### src/rtl/gf_pkg.sv
// Shared GF(2^M) definitions for the row-elimination PE.
//   GF_M / GF_POLY : default field degree and reduction polynomial
//   GF_W           : widest element the arithmetic helpers handle
//   pe_state_t     : PE pivot state (EMPTY, CAPT, FULL, DRAIN)
//   gf_reduce      : reduce a carry-less product modulo poly
//   gf_mul         : carry-less multiply followed by reduction
package gf_pkg;

  localparam int GF_M = 8;
  localparam logic [GF_M:0] GF_POLY = 9'h11B;
  localparam int GF_W = 16;

  typedef enum logic [1:0] {
    ST_EMPTY,
    ST_CAPT,
    ST_FULL,
    ST_DRAIN
  } pe_state_t;

  // Clears every product bit at or above degree m by folding in poly,
  // highest degree first so each fold only touches lower bits.
  function automatic logic [GF_W-1:0] gf_reduce(input logic [2*GF_W-2:0] prod,
                                                input int m,
                                                input logic [GF_W:0] poly);
    logic [2*GF_W-2:0] r;
    r = prod;
    for (int i = 2*GF_W-2; i >= 0; i--) begin
      if (i >= m && r[i]) r = r ^ ((2*GF_W-1)'(poly) << (i - m));
    end
    return r[GF_W-1:0];
  endfunction

  function automatic logic [GF_W-1:0] gf_mul(input logic [GF_W-1:0] a,
                                             input logic [GF_W-1:0] b,
                                             input int m,
                                             input logic [GF_W:0] poly);
    logic [2*GF_W-2:0] prod;
    prod = '0;
    for (int i = 0; i < GF_W; i++) begin
      if (b[i]) prod = prod ^ ((2*GF_W-1)'(a) << i);
    end
    return gf_reduce(prod, m, poly);
  endfunction

endpackage

### src/rtl/gf_inv.sv
// Combinational GF(2^M) inverse by Fermat: inv = a^(2^M-2).
//   a   : element to invert
//   inv : its inverse (0 maps to 0)
// Built as a chain of squarings a^2, a^4, ... a^(2^(M-1)) whose running
// product is a^(2+4+...+2^(M-1)) = a^(2^M-2).
module gf_inv
  import gf_pkg::*;
#(
  parameter int M = GF_M,
  parameter logic [M:0] POLY = (M+1)'(GF_POLY)
) (
  input  logic [M-1:0] a,
  output logic [M-1:0] inv
);

  function automatic logic [M-1:0] mulf(input logic [M-1:0] x, input logic [M-1:0] y);
    logic [GF_W-1:0] r;
    r = gf_mul(GF_W'(x), GF_W'(y), M, (GF_W+1)'(POLY));
    return r[M-1:0];
  endfunction

  logic [M-1:0] sq  [M];
  logic [M-1:0] acc [M];

  assign sq[0]  = a;
  assign acc[0] = M'(1);

  genvar gi;
  generate
    for (gi = 1; gi < M; gi++) begin : g_chain
      assign sq[gi]  = mulf(sq[gi-1], sq[gi-1]);
      assign acc[gi] = mulf(acc[gi-1], sq[gi]);
    end
  endgenerate

  assign inv = acc[M-1];

endmodule

### src/rtl/gf_row_elim_pe.sv
// Row-serial Gaussian-elimination PE over GF(2^M), one pivot column.
//   in_*      : incoming rows, lead element first, LEN elements per row
//   out_*     : reduced rows (lead dropped), LEN-1 elements per row
//   drain_req : request to emit and clear the held pivot row
//   piv_*     : pivot row stream (1 followed by LEN-1 stored elements)
//   drain_done: one-cycle pulse at the end of a drain
//   has_piv   : a pivot row is held
//   row_err   : sticky, a row's in_last did not line up with LEN
//   rst       : asynchronous, active low
module gf_row_elim_pe
  import gf_pkg::*;
#(
  parameter int M = GF_M,
  parameter logic [M:0] POLY = (M+1)'(GF_POLY),
  parameter int LEN = 16,
  parameter int PIPE = 1
) (
  input  logic         clk,
  input  logic         rst,
  input  logic         in_valid,
  output logic         in_ready,
  input  logic [M-1:0] in_data,
  input  logic         in_last,
  output logic         out_valid,
  input  logic         out_ready,
  output logic [M-1:0] out_data,
  output logic         out_last,
  input  logic         drain_req,
  output logic         piv_valid,
  input  logic         piv_ready,
  output logic [M-1:0] piv_data,
  output logic         piv_last,
  output logic         drain_done,
  output logic         has_piv,
  output logic         row_err
);

  localparam int IW = (LEN > 2) ? $clog2(LEN) : 1;
  localparam logic [IW-1:0] J_LAST = IW'(LEN-1);

  function automatic logic [M-1:0] mulf(input logic [M-1:0] x, input logic [M-1:0] y);
    logic [GF_W-1:0] r;
    r = gf_mul(GF_W'(x), GF_W'(y), M, (GF_W+1)'(POLY));
    return r[M-1:0];
  endfunction

  pe_state_t state_reg, state_next;
  logic          run_reg, drain_pend_reg, drain_done_reg, row_err_reg;
  logic [IW-1:0] col_reg, dcnt_reg;
  logic [M-1:0]  lead_reg, inv_reg, inv_comb;
  logic [M-1:0]  pbuf [LEN-1];

  // Pipeline after the multiplier: valid, emit (goes to out_*),
  // write (capture into pbuf), last, data, buffer index.
  logic [PIPE-1:0] pv_reg, pe_reg, pw_reg, pl_reg;
  logic [M-1:0]    pd_reg [PIPE];
  logic [IW-1:0]   pi_reg [PIPE];

  logic          stall, pipe_busy, acc, lead_beat, push, honour, piv_fire, drain_end;
  logic [IW-1:0] rd_addr;
  logic [M-1:0]  prd, mul_a, mul_b, prod, beat_data;

  gf_inv #(.M(M), .POLY(POLY)) u_inv (.a(in_data), .inv(inv_comb));

  assign out_valid = pv_reg[PIPE-1] && pe_reg[PIPE-1];
  assign out_data  = pd_reg[PIPE-1];
  assign out_last  = out_valid && pl_reg[PIPE-1];
  assign stall     = out_valid && !out_ready;
  assign pipe_busy = |pv_reg;
  assign lead_beat = (col_reg == '0);

  // A pending drain only blocks the start of a new row, so a row already
  // in flight can finish before the drain is taken.
  assign in_ready  = run_reg && !stall && !(drain_pend_reg && lead_beat) && (state_reg != ST_DRAIN);
  assign acc       = in_valid && in_ready;
  assign push      = acc && !lead_beat;
  assign honour    = drain_pend_reg && lead_beat && !pipe_busy && (state_reg != ST_DRAIN);

  assign piv_valid = (state_reg == ST_DRAIN);
  assign piv_fire  = piv_valid && piv_ready;
  assign drain_end = piv_fire && (dcnt_reg == J_LAST);
  assign piv_last  = piv_valid && (dcnt_reg == J_LAST);
  assign piv_data  = !piv_valid ? '0 : (dcnt_reg == '0) ? M'(1) : prd;

  assign has_piv    = (state_reg == ST_FULL) || (state_reg == ST_DRAIN);
  assign drain_done = drain_done_reg;
  assign row_err    = row_err_reg;

  // Single read port: the drain counter owns it during DRAIN, the column
  // counter otherwise (no input is accepted while draining).
  always_comb begin
    rd_addr = '0;
    if (state_reg == ST_DRAIN) begin
      if (dcnt_reg != '0) rd_addr = dcnt_reg - 1'b1;
    end else if (!lead_beat) begin
      rd_addr = col_reg - 1'b1;
    end
    // Captured elements land in pbuf only at the pipeline exit; forward
    // any still in flight so a short row right after capture sees them.
    prd = pbuf[rd_addr];
    for (int k = 0; k < PIPE; k++) begin
      if (pv_reg[k] && pw_reg[k] && pi_reg[k] == rd_addr) prd = pd_reg[k];
    end
  end

  always_comb begin
    mul_a = (state_reg == ST_CAPT) ? in_data : lead_reg;
    mul_b = (state_reg == ST_CAPT) ? inv_reg : prd;
    prod  = mulf(mul_a, mul_b);
    case (state_reg)
      ST_CAPT: beat_data = prod;
      ST_FULL: beat_data = in_data ^ prod;
      default: beat_data = in_data;
    endcase
  end

  always_comb begin
    state_next = state_reg;
    case (state_reg)
      // A lone lead carrying in_last is a malformed row; it must not open a capture.
      ST_EMPTY: if (acc && lead_beat && in_data != '0 && !in_last) state_next = ST_CAPT;
      ST_CAPT:  if (acc && in_last) state_next = ST_FULL;
      ST_FULL:  if (honour) state_next = ST_DRAIN;
      ST_DRAIN: if (drain_end) state_next = ST_EMPTY;
      default:  state_next = ST_EMPTY;
    endcase
  end

  always_ff @(posedge clk or negedge rst) begin
    if (!rst) state_reg <= ST_EMPTY;
    else      state_reg <= state_next;
  end

  always_ff @(posedge clk or negedge rst) begin
    if (!rst) begin
      run_reg        <= 1'b0;
      drain_pend_reg <= 1'b0;
      drain_done_reg <= 1'b0;
      row_err_reg    <= 1'b0;
      col_reg        <= '0;
      dcnt_reg       <= '0;
      lead_reg       <= '0;
      inv_reg        <= '0;
    end else begin
      run_reg        <= 1'b1;
      drain_done_reg <= (honour && state_reg != ST_FULL) || drain_end;
      if (honour) drain_pend_reg <= 1'b0;
      else if (drain_req && state_reg != ST_DRAIN) drain_pend_reg <= 1'b1;
      if (acc) begin
        col_reg <= (in_last || col_reg == J_LAST) ? '0 : col_reg + 1'b1;
        if (in_last != (col_reg == J_LAST)) row_err_reg <= 1'b1;
        if (lead_beat) begin
          lead_reg <= in_data;
          inv_reg  <= inv_comb;
        end
      end
      if (piv_fire) dcnt_reg <= (dcnt_reg == J_LAST) ? '0 : dcnt_reg + 1'b1;
    end
  end

  always_ff @(posedge clk or negedge rst) begin
    if (!rst) begin
      pv_reg <= '0;
      pe_reg <= '0;
      pw_reg <= '0;
      pl_reg <= '0;
      for (int k = 0; k < PIPE; k++) begin
        pd_reg[k] <= '0;
        pi_reg[k] <= '0;
      end
    end else if (!stall) begin
      pv_reg[0] <= push;
      pe_reg[0] <= (state_reg != ST_CAPT);
      pw_reg[0] <= (state_reg == ST_CAPT);
      pl_reg[0] <= (col_reg == J_LAST);
      pd_reg[0] <= beat_data;
      pi_reg[0] <= rd_addr;
      for (int k = 1; k < PIPE; k++) begin
        pv_reg[k] <= pv_reg[k-1];
        pe_reg[k] <= pe_reg[k-1];
        pw_reg[k] <= pw_reg[k-1];
        pl_reg[k] <= pl_reg[k-1];
        pd_reg[k] <= pd_reg[k-1];
        pi_reg[k] <= pi_reg[k-1];
      end
    end
  end

  // Pivot buffer write port at the pipeline exit; contents need no reset.
  always_ff @(posedge clk) begin
    if (pv_reg[PIPE-1] && pw_reg[PIPE-1] && !stall) pbuf[pi_reg[PIPE-1]] <= pd_reg[PIPE-1];
  end

endmodule

### config.mk
export PLATFORM = ihp-sg13g2
export DESIGN_NAME = gf_row_elim_pe
export DESIGN_NICKNAME = d
export VERILOG_FILES = /design/src/rtl/gf_pkg.sv /design/src/rtl/gf_inv.sv /design/src/rtl/gf_row_elim_pe.sv
export SDC_FILE = /design/constraint.sdc
export NUM_CORES = 1
export LEC_CHECK = 0
export BUFFER_PORTS_ARGS = -buffer_cell sg13g2_buf_2
export CAP_MARGIN = 20
export CORE_MARGIN = 18
export CORE_UTILIZATION = 55
export CTS_CLUSTER_SIZE = 6
export DETAILED_ROUTE_END_ITERATION = 12
export GPL_ROUTABILITY_DRIVEN = 0
export PLACE_DENSITY = 0.78
export SETUP_SLACK_MARGIN = 0.2
export SYNTH_ARGS = -nofsm -noshare
export SYNTH_HDL_FRONTEND = slang
export SYNTH_SLANG_ARGS = --single-unit
export TNS_END_PERCENT = 1
### constraint.sdc
create_clock -name clk -period 8.8 [get_ports clk]
set_input_delay 0.88 -clock clk [delete_from_list [all_inputs] [get_ports clk]]
set_output_delay 0.88 -clock clk [all_outputs]
set_load 0.02 [all_outputs]
==> results of run 1 <==
-- per-layer routing --
layer | part of all wire (%) | global-route usage (%)
Metal4 | 7.8 | 0.715
Metal3 | 41 | 17.3
Metal2 | 51 | 30.1
Metal5 | 0.055 | 0
-- layout by cell type, fill, tap and decap left out, types with 2 or more instances in the layout --
cell	n
xnor2_1	397
buf_1	304
nand2_1	276
nor2_1	234
mux2_1	185
dfrbpq_1	166
o21ai_1	162
tiehi	121
a21oi_1	106
xor2_1	105
nand3_1	81
buf_2	71
a22oi_1	55
nor3_1	46
nand2b_1	42
and2_1	38
inv_1	36
buf_8	35
nand4_1	34
mux4_1	32
a21o_1	28
a221oi_1	28
nor2b_1	27
nor4_1	19
or2_1	17
buf_16	16
and3_1	15
nand3b_1	12
or3_1	10
and4_1	6
inv_2	5
nor2b_2	3
nor2_2	3
or4_1	3
nand2_2	2
-- synth_stat cells, types with 15 or more instances --
cell type	number
a21oi_1	107
and3_1	15
a22oi_1	55
inv_1	30
nand4_1	34
mux2_1	185
nor2_1	235
nand2_1	276
buf_8	23
a221oi_1	28
and2_1	38
dfrbpq_1	166
xnor2_1	397
buf_2	63
a21o_1	28
buf_4	16
mux4_1	32
nor3_1	46
nor2b_1	28
buf_1	195
o21ai_1	162
or2_1	17
nand2b_1	42
nor4_1	19
xor2_1	105
nand3_1	81
-- layout make-up --
cell class / count / share of cell area [%]
Clock buffer: 49 / 4.11
Clock inverter: 6 / 0.0891
Inverter: 35 / 0.545
Multi-Input combinational cell: 1972 / 62.8
Sequential cell: 166 / 22.2
Tie cell: 121 / 2.40
Timing Repair Buffer: 377 / 7.91
-- per-stage QoR --
| step | util, % | setup WS (ns) |
|---|---|---|
| floorplan | - | 1.27 |
| global placement | 56.5 | 0.148 |
| detailed placement | 56.5 | -0.0817 |
| CTS | 59.0 | 0.283 |
| global route | 60.0 | 0.105 |
| finish | 60.0 | 0.539 |
-- critical path: cells and delay by family --
kind | cells | cell delay, ns
AND/OR/NAND/NOR | 10 | 1.31
multiplexers | 2 | 0.22
AO/OA/AOI/OAI | 4 | 0.60
buffers and inverters | 7 | 1.20
XOR/XNOR | 28 | 4.33
-- worst paths after layout --
path	startpoint	end	slack, ns
hold reg to reg	lead_reg[7]$_DFFE_PN0P_	lead_reg[7]$_DFFE_PN0P_	0.28
min in group asynchronous	rst	drain_done$_DFF_PN0_	0.75
setup / recovery	in_data[6]	inv_reg[4]$_DFFE_PN0P_	0.54
hold / removal	lead_reg[7]$_DFFE_PN0P_	lead_reg[7]$_DFFE_PN0P_	0.28
max in group asynchronous	rst	pi_reg[1]$_DFFE_PN0N_	7.32
setup reg to reg	col_reg[0]$_DFFE_PN0P_	out_data[1]$_DFFE_PN0N_	4.01
-- cell families after synthesis --
kind of cell | count (synthesis) | share of synthesized area, %
and+or+nand+nor | 872 | 21.4
xor gates and xnor gates | 502 | 21.4
AOI/OAI and AO/OA | 381 | 11.2
buffers and inverters | 333 | 8.81
muxes | 217 | 13.4
DFF | 166 | 23.8
other | 1 | 0.0213
-- repair_timing --
| item | in CTS | in global routing |
|---|---|---|
| gates resized for setup | 0 | 15 |
| setup buffers | 0 | 74 |
| setup endpoints to repair | 0 | 8 |
==> out/results.ini, run 1 <==
[drt]
drt_iter0_drc=1245
firstDrtPassIters=5
routedWlPerCell_um=27.4
wl_metal2_um=37800
via_per_inst=6.67
vias=18200
metal4_length_um=5850
routed_wl_um=74700
route.metal3.wl_um=31000
antenna_left=0
drc=0

[sta]
fmax_mhz=121
relSlewSlack_pct=52.9
finalCritPeriodShare_pct=93.9
worst_slew_pin_slew_ns=1.18
rsz0062_at_grt=false
tns_ns=0
fin_hold_ws_ns=0.282
hold_viol=0
setup_viol=0
slew_violations=0
finClkSkew_ns=0.0186
fin_crit_ns=8.26
drv_fanout=1

[die]
fp.dieH_um=285
io_pins=39
nWellTaps=0
start_util_pct=55.9
core_sq_um=61100
std_cell_rows=65
die_area_sq_um=81300
die_w_um=285

[global_route]
grt_use_total_pct=11.7
grt_max_degree=17
grt_pass1_vias=17200
grt_pass1_wl_um=116000
antenna_found_initial=0
gr-total-overflow=0

[synthesis]
synth_top_area_share_pct=23.8
syn_area_sq_um=34100
synth-seq-cells=166
synth_cell_types=40
ys_warn_count=1
synth.yosys.seq_area_share_pct=23.8
ys.flop_type=dfrbpq_1
netlist_instances=2472
synth_area_per_cell_sq_um=13.8
synth_area_leaders=dfrbpq_1 24%, xnor2_1 17%, mux2_1 9.8%
synth.largest_area_cell=dfrbpq_1

[cells_and_area]
fin_area_sq_um=36600
register_area_sq_um=8130
multi_input_area_sq_um=23000
fill_cells=3155
nets=2737
antenna_cells=0
finalNonFillerCells=2726
drive_gt1_share_pct=5.17
largest_reg_flops=120
syn2layout_area_growth_pct=7.36

[flow_run]
drv_cap=0

[placement]
dp_hpwl_um=56400
place_area_sq_um=34500
port_buffers=38
dp_cells=2597

[cts]
clock_sinks=166
cts.hold.buffers_added=0
clock_latency_ns=0.38
cts_made_buffers=49
cts-root-buf=buf_8
clkTransAtPathRegs_ns=0.03
cts_buffer_depth=3
cts.htree.levels=5
tritoncts=done

[setup_path]
crit_path_frequent_cell=xnor2_1
crit_fanout=8
max_stage_delay_ns=0.34
critPathCaptureType=register
r2r_cells=23
cp.required_ns=9.06
start_kind=input port
critical_path.slowest_cell=a221oi_1
crit_type=in -> reg
crit_arrival_ns=8.52

[status]
violations=max-fanout violations
outcome=finished, violations left

[worst_hold_path]
hold_depth=2
hold_class=reg -> reg

Power of run 1 is not shown: default switching activity piles up to over one toggle a cycle in this logic, so the estimate is an artifact.
==> run 2, diff against run 1 <==
MAX_ROUTING_LAYER = Metal4   (was default)
==> out/results.ini, run 2 (synthesized netlist as in run 1, its figures left out) <==
[status]
outcome=finished, violations left
violations=max-fanout violations

[setup_path]
reg2reg_from=col_reg[0]$_DFFE_PN0P_
r2r_cells=23  ; unchanged
crit_fanout=8  ; unchanged
start_kind=input port
crit_arrival_ns=8.62  ; +0.10 ns
max_stage_delay_ns=0.34  ; about the same
crit_type=in -> reg
cp.required_ns=9.06  ; about the same
crit_path_frequent_cell=xnor2_1
critPathCaptureType=register
critical_path.slowest_cell=a221oi_1
r2r_setup_slack_ns=4.00  ; about the same
crit_end=inv_reg[4]$_DFFE_PN0P_
regToRegEndpoint=out_data[1]$_DFFE_PN0N_
critPathLaunch=in_data[6]

[cts]
cts-root-buf=buf_8
tritoncts=done
clkTransAtPathRegs_ns=0.03  ; about the same
cts_made_buffers=49  ; unchanged
cts_buffer_depth=3  ; unchanged
clock_sinks=166  ; unchanged
cts.htree.levels=5  ; unchanged
clock_latency_ns=0.39  ; about the same

[die]
core_sq_um=61100  ; unchanged
die_w_um=285  ; unchanged
fp.dieH_um=285  ; unchanged
io_pins=39  ; unchanged
start_util_pct=55.9  ; unchanged
std_cell_rows=65  ; unchanged
nWellTaps=0  ; unchanged
die_area_sq_um=81300  ; unchanged

[drt]
route.metal3.wl_um=31200  ; +0.73%
routedWlPerCell_um=27.5  ; +0.27%
drt_iter0_drc=1321  ; +6.1%
vias=18200  ; +0.050%
via_per_inst=6.68  ; +0.16%
routed.top_layer=Metal4
routed_wl_um=74900  ; +0.16%
drc=0  ; unchanged
antenna_left=0  ; unchanged
metal4_length_um=5790  ; -1.1%
wl_metal2_um=37800  ; about the same
firstDrtPassIters=5  ; unchanged

[cells_and_area]
fin_area_sq_um=36600  ; about the same
antenna_cells=0  ; unchanged
drive_gt1_share_pct=5.18  ; +0.0057 points
fill_cells=3155  ; unchanged
register_area_sq_um=8130  ; unchanged
final_common_cell=xnor2_1
final_cell_mix=397 x xnor2_1, 301 x buf_1, 276 x nand2_1, 234 x nor2_1, 185 x mux2_1
syn2layout_area_growth_pct=7.29  ; about the same
largest_reg_flops=120  ; unchanged
multi_input_area_sq_um=23000  ; about the same
nets=2734  ; -0.11%

[global_route]
grt_pass1_vias=17300  ; +0.49%
grt_pass1_wl_um=116000  ; +0.32%
grt_max_degree=17  ; unchanged
grt_use_total_pct=16.2  ; +4.5 points
antenna_found_initial=0  ; unchanged
gr-total-overflow=0  ; unchanged

[sta]
finalCritPeriodShare_pct=95.0  ; +1.2 points
drv_fanout=1  ; unchanged
rsz0062_at_grt=false
hold_viol=0  ; unchanged
worst_slew_pin_slew_ns=1.16  ; -0.0175 ns
fin_crit_ns=8.36  ; +0.101 ns
setup_viol=0  ; unchanged
finClkSkew_ns=0.0174  ; -0.00119 ns
fmax_mhz=120  ; -1.2%
slew_violations=0  ; unchanged
relSlewSlack_pct=53.6  ; +0.70 points

[flow_run]
drv_cap=0  ; unchanged

[placement]
port_buffers=38  ; unchanged
place_area_sq_um=34500  ; unchanged
dp_hpwl_um=56400  ; unchanged

[worst_hold_path]
hold_start=lead_reg[7]$_DFFE_PN0P_
hold_class=reg -> reg

-- run 2: per-layer routing --
metal	track usage [%]	vias up
Metal4	0.779	0
Metal3	17.3	974
Metal2	30.1	8424
Metal5	-	-
Metal1	-	8784
-- run 2: how the worst min path moves through the flow --
stage | cells after the start | slack [ns] | end
floorplan | 2 | 0.26 | pl_reg$_DFFE_PN0N_
global placement | 2 | 0.27 | lead_reg[0]$_DFFE_PN0P_
detailed placement | 2 | 0.28 | lead_reg[1]$_DFFE_PN0P_
CTS | 2 | 0.29 | lead_reg[7]$_DFFE_PN0P_
global route | 2 | 0.30 | lead_reg[7]$_DFFE_PN0P_
finish | 2 | 0.28 | lead_reg[7]$_DFFE_PN0P_
-- run 2: area by class of cell --
cell class	count	share of cell area (%)
multi-input cells	1972	62.8
flip-flops and latches	166	22.2
repair buffers	374	7.85
clock buffers	49	4.11
tie cells	121	2.40
inverters	35	0.545
clock inverters	6	0.0892
-- run 2: stage by stage --
stage,hold WS [ns],util (%),instances,setup TNS [ns],setup slack (ns)
2_1_floorplan,0.262,-,2592,0,1.27
3_3_place_gp,0.273,56.5,2597,0,0.148
3_5_place_dp,0.276,56.5,2597,-0.234,-0.0817
4_1_cts,0.286,59.0,2652,0,0.283
5_1_grt,0.298,59.9,2723,0,0.110
6_report,0.282,59.9,2723,0,0.438
-- run 2: what timing repair did --
| action | 4_1_cts | 5_1_grt |
|---|---|---|
| endpoints found under the setup margin | 0 | 8 |
| hold buffers | 0 | 0 |
| setup buffers | 0 | 71 |
| resized for setup | 0 | 15 |
-- run 2: worst max-delay path, delay by kind of cell --
kind / cells / cell delay [ns]
muxes: 1 / 0.10
AOI/OAI and AO/OA: 4 / 0.66
xor gates and xnor gates: 30 / 4.52
and+or+nand+nor: 8 / 0.88
buffers and inverters: 11 / 1.59
Power of run 2 is left out for the same reason.
==> run 3, diff against run 2 <==
--- a/config.mk
+++ b/config.mk
@@ -15,3 +15,3 @@
 export MAX_ROUTING_LAYER = Metal4
-export PLACE_DENSITY = 0.78
+export PLACE_DENSITY = 0.81
 export SETUP_SLACK_MARGIN = 0.2
==> constraint.sdc (replaced) <==
create_clock -name clk -period 7.1 [get_ports clk]
set_input_delay 0.355 -clock clk [delete_from_list [all_inputs] [get_ports clk]]
set_output_delay 0.355 -clock clk [all_outputs]
set_load 0.02 [all_outputs]
==> out/results.ini, run 3 (synthesized netlist as in run 1, its figures left out) <==
[status]
outcome=finished, violations left
violations=max-fanout violations, negative setup slack

[drt]
antenna_left=0  ; unchanged
firstDrtPassIters=5  ; unchanged
routedWlPerCell_um=28.1  ; +2.2%
drt_iter0_drc=1711  ; +30%
drc=0  ; unchanged
vias=20000  ; +9.9%
routed_wl_um=83100  ; +11%
via_per_inst=6.76  ; +1.2%

[sta]
hold_viol=0  ; unchanged
timing.final.ws_setup_ns=-0.147  ; -0.585 ns
rsz0062_at_grt=true
slew_violations=0  ; unchanged
tns_ns=-0.438  ; -0.438 ns
fin_hold_ws_ns=0.205  ; -0.0771 ns
fmax_mhz=138
worst_slew_pin_slew_ns=1.02  ; -0.141 ns
relSlewSlack_pct=59.3  ; +5.6 points
setup_viol=7  ; +7
finalCritPeriodShare_pct=102
finClkSkew_ns=0.0152  ; -0.00215 ns
fin_crit_ns=7.25
drv_fanout=1  ; unchanged

[die]
nWellTaps=0  ; unchanged
io_pins=39  ; unchanged
die_area_sq_um=81300  ; unchanged
die_w_um=285  ; unchanged
core_sq_um=61100  ; unchanged
start_util_pct=55.9  ; unchanged
std_cell_rows=65  ; unchanged
fp.dieH_um=285  ; unchanged

[cts]
cts-root-buf=buf_8
cts_made_buffers=49  ; unchanged
cts_buffer_depth=3  ; unchanged
tritoncts=done
cts.hold.buffers_added=0  ; unchanged
cts.htree.levels=5  ; unchanged
clock_sinks=166  ; unchanged
clock_latency_ns=0.38  ; about the same
clkTransAtPathRegs_ns=0.04  ; about the same

[cells_and_area]
nets=2969  ; +8.6%
final_cell_mix=461 x buf_1, 397 x xnor2_1, 273 x nand2_1, 234 x nor2_1, 182 x mux2_1
drive_gt1_share_pct=7.67  ; +2.5 points
syn2layout_area_growth_pct=13.9
antenna_cells=0  ; unchanged
fill_cells=2941  ; -6.8%
largest_reg_flops=120  ; unchanged
finalNonFillerCells=2958  ; +8.6%
final_common_cell=buf_1

[flow_run]
drv_cap=0  ; unchanged

[worst_hold_path]
hold_class=in -> reg

[global_route]
grt_pass1_vias=18700  ; +8.1%
grt_pass1_wl_um=128000  ; +10%
grt_use_total_pct=18.1  ; +1.9 points
antenna_found_initial=0  ; unchanged
gr-total-overflow=0  ; unchanged
grt_max_degree=17  ; unchanged

[setup_path]
crit_fanout=8  ; unchanged
crit_type=in -> reg
max_stage_delay_ns=0.24  ; -0.10 ns
cp.required_ns=7.34  ; -1.72 ns
start_kind=input port
critPathCaptureType=register
critical_path.slowest_cell=a221oi_1
crit_arrival_ns=7.49  ; -1.13 ns
crit_path_frequent_cell=xnor2_1

[placement]
port_buffers=38  ; unchanged
dp_hpwl_um=60200  ; +6.7%
dp_cells=2811  ; +8.2%

-- run 3: cell count changes in the layout (fill, tap and decap cells not counted), moves of 10 or more --
cell   delta
buf_1   +160
buf_8    +21
buf_2    +44
buf_4    +10
-- run 3: path summary, 6_finish.rpt --
check / startpoint / endpoint / slack [ns] / cells after the start
worst min-delay path: drain_req / drain_pend_reg$_DFFE_PN0P_ / 0.21 / 3
worst min register to register: lead_reg[2]$_DFFE_PN0P_ / lead_reg[2]$_DFFE_PN0P_ / 0.28 / 2
worst max register to register: state_reg[1]$_DFFE_PN0P_ / out_data[1]$_DFFE_PN0N_ / 2.37 / 20
max in group asynchronous: rst / pi_reg[0]$_DFFE_PN0N_ / 6.13 / 4
worst max-delay path: in_data[5] / inv_reg[4]$_DFFE_PN0P_ / -0.15 / 55
min in group asynchronous: rst / state_reg[0]$_DFFE_PN0P_ / 0.24 / 1
-- run 3: per-stage QoR --
| step | area (sq um) | utilization (%) | worst slack, ns |
|---|---|---|---|
| finish | 38900 | 63.6 | -0.147 |
| global route | 38900 | 63.6 | -0.648 |
| CTS | 38600 | 63.2 | 0.200 |
| detailed placement | 36500 | 59.7 | -0.607 |
| global placement | 36500 | 59.7 | -0.354 |
| floorplan | 35000 | - | 0.186 |
-- run 3: repair_timing --
action                     4_1_cts  5_1_grt
pin swaps                       59       42
setup buffers                   68       24
gates resized for setup         29       11
setup endpoints to repair        8        8
-- run 3: final cells by class --
type / instances / area, sq um / share of cell area (%)
Inverter: 35 / 203 / 0.523
Sequential cell: 166 / 8130 / 20.9
Tie cell: 121 / 878 / 2.26
Clock buffer: 49 / 1500 / 3.87
Multi-Input combinational cell: 1972 / 23000 / 59.3
Timing Repair Buffer: 609 / 5080 / 13.1
Clock inverter: 6 / 32.7 / 0.0841
-- run 3: worst max-delay path: cells and delay by family --
family | cells | cell delay (ns)
AOI/OAI and AO/OA | 6 | 0.79
buffers and inverters | 13 | 1.56
xor gates and xnor gates | 24 | 3.59
and+or+nand+nor | 12 | 1.16
-- run 3: metal layers --
layer	GRT usage [%]	up-vias	wire length [um]
Metal3	18.3	1393	33400
Metal1	-	9280	-
Metal4	2.05	0	9620
Metal5	-	-	0
Metal2	33.7	9317	40100
Power of run 3 is left out for the same reason.
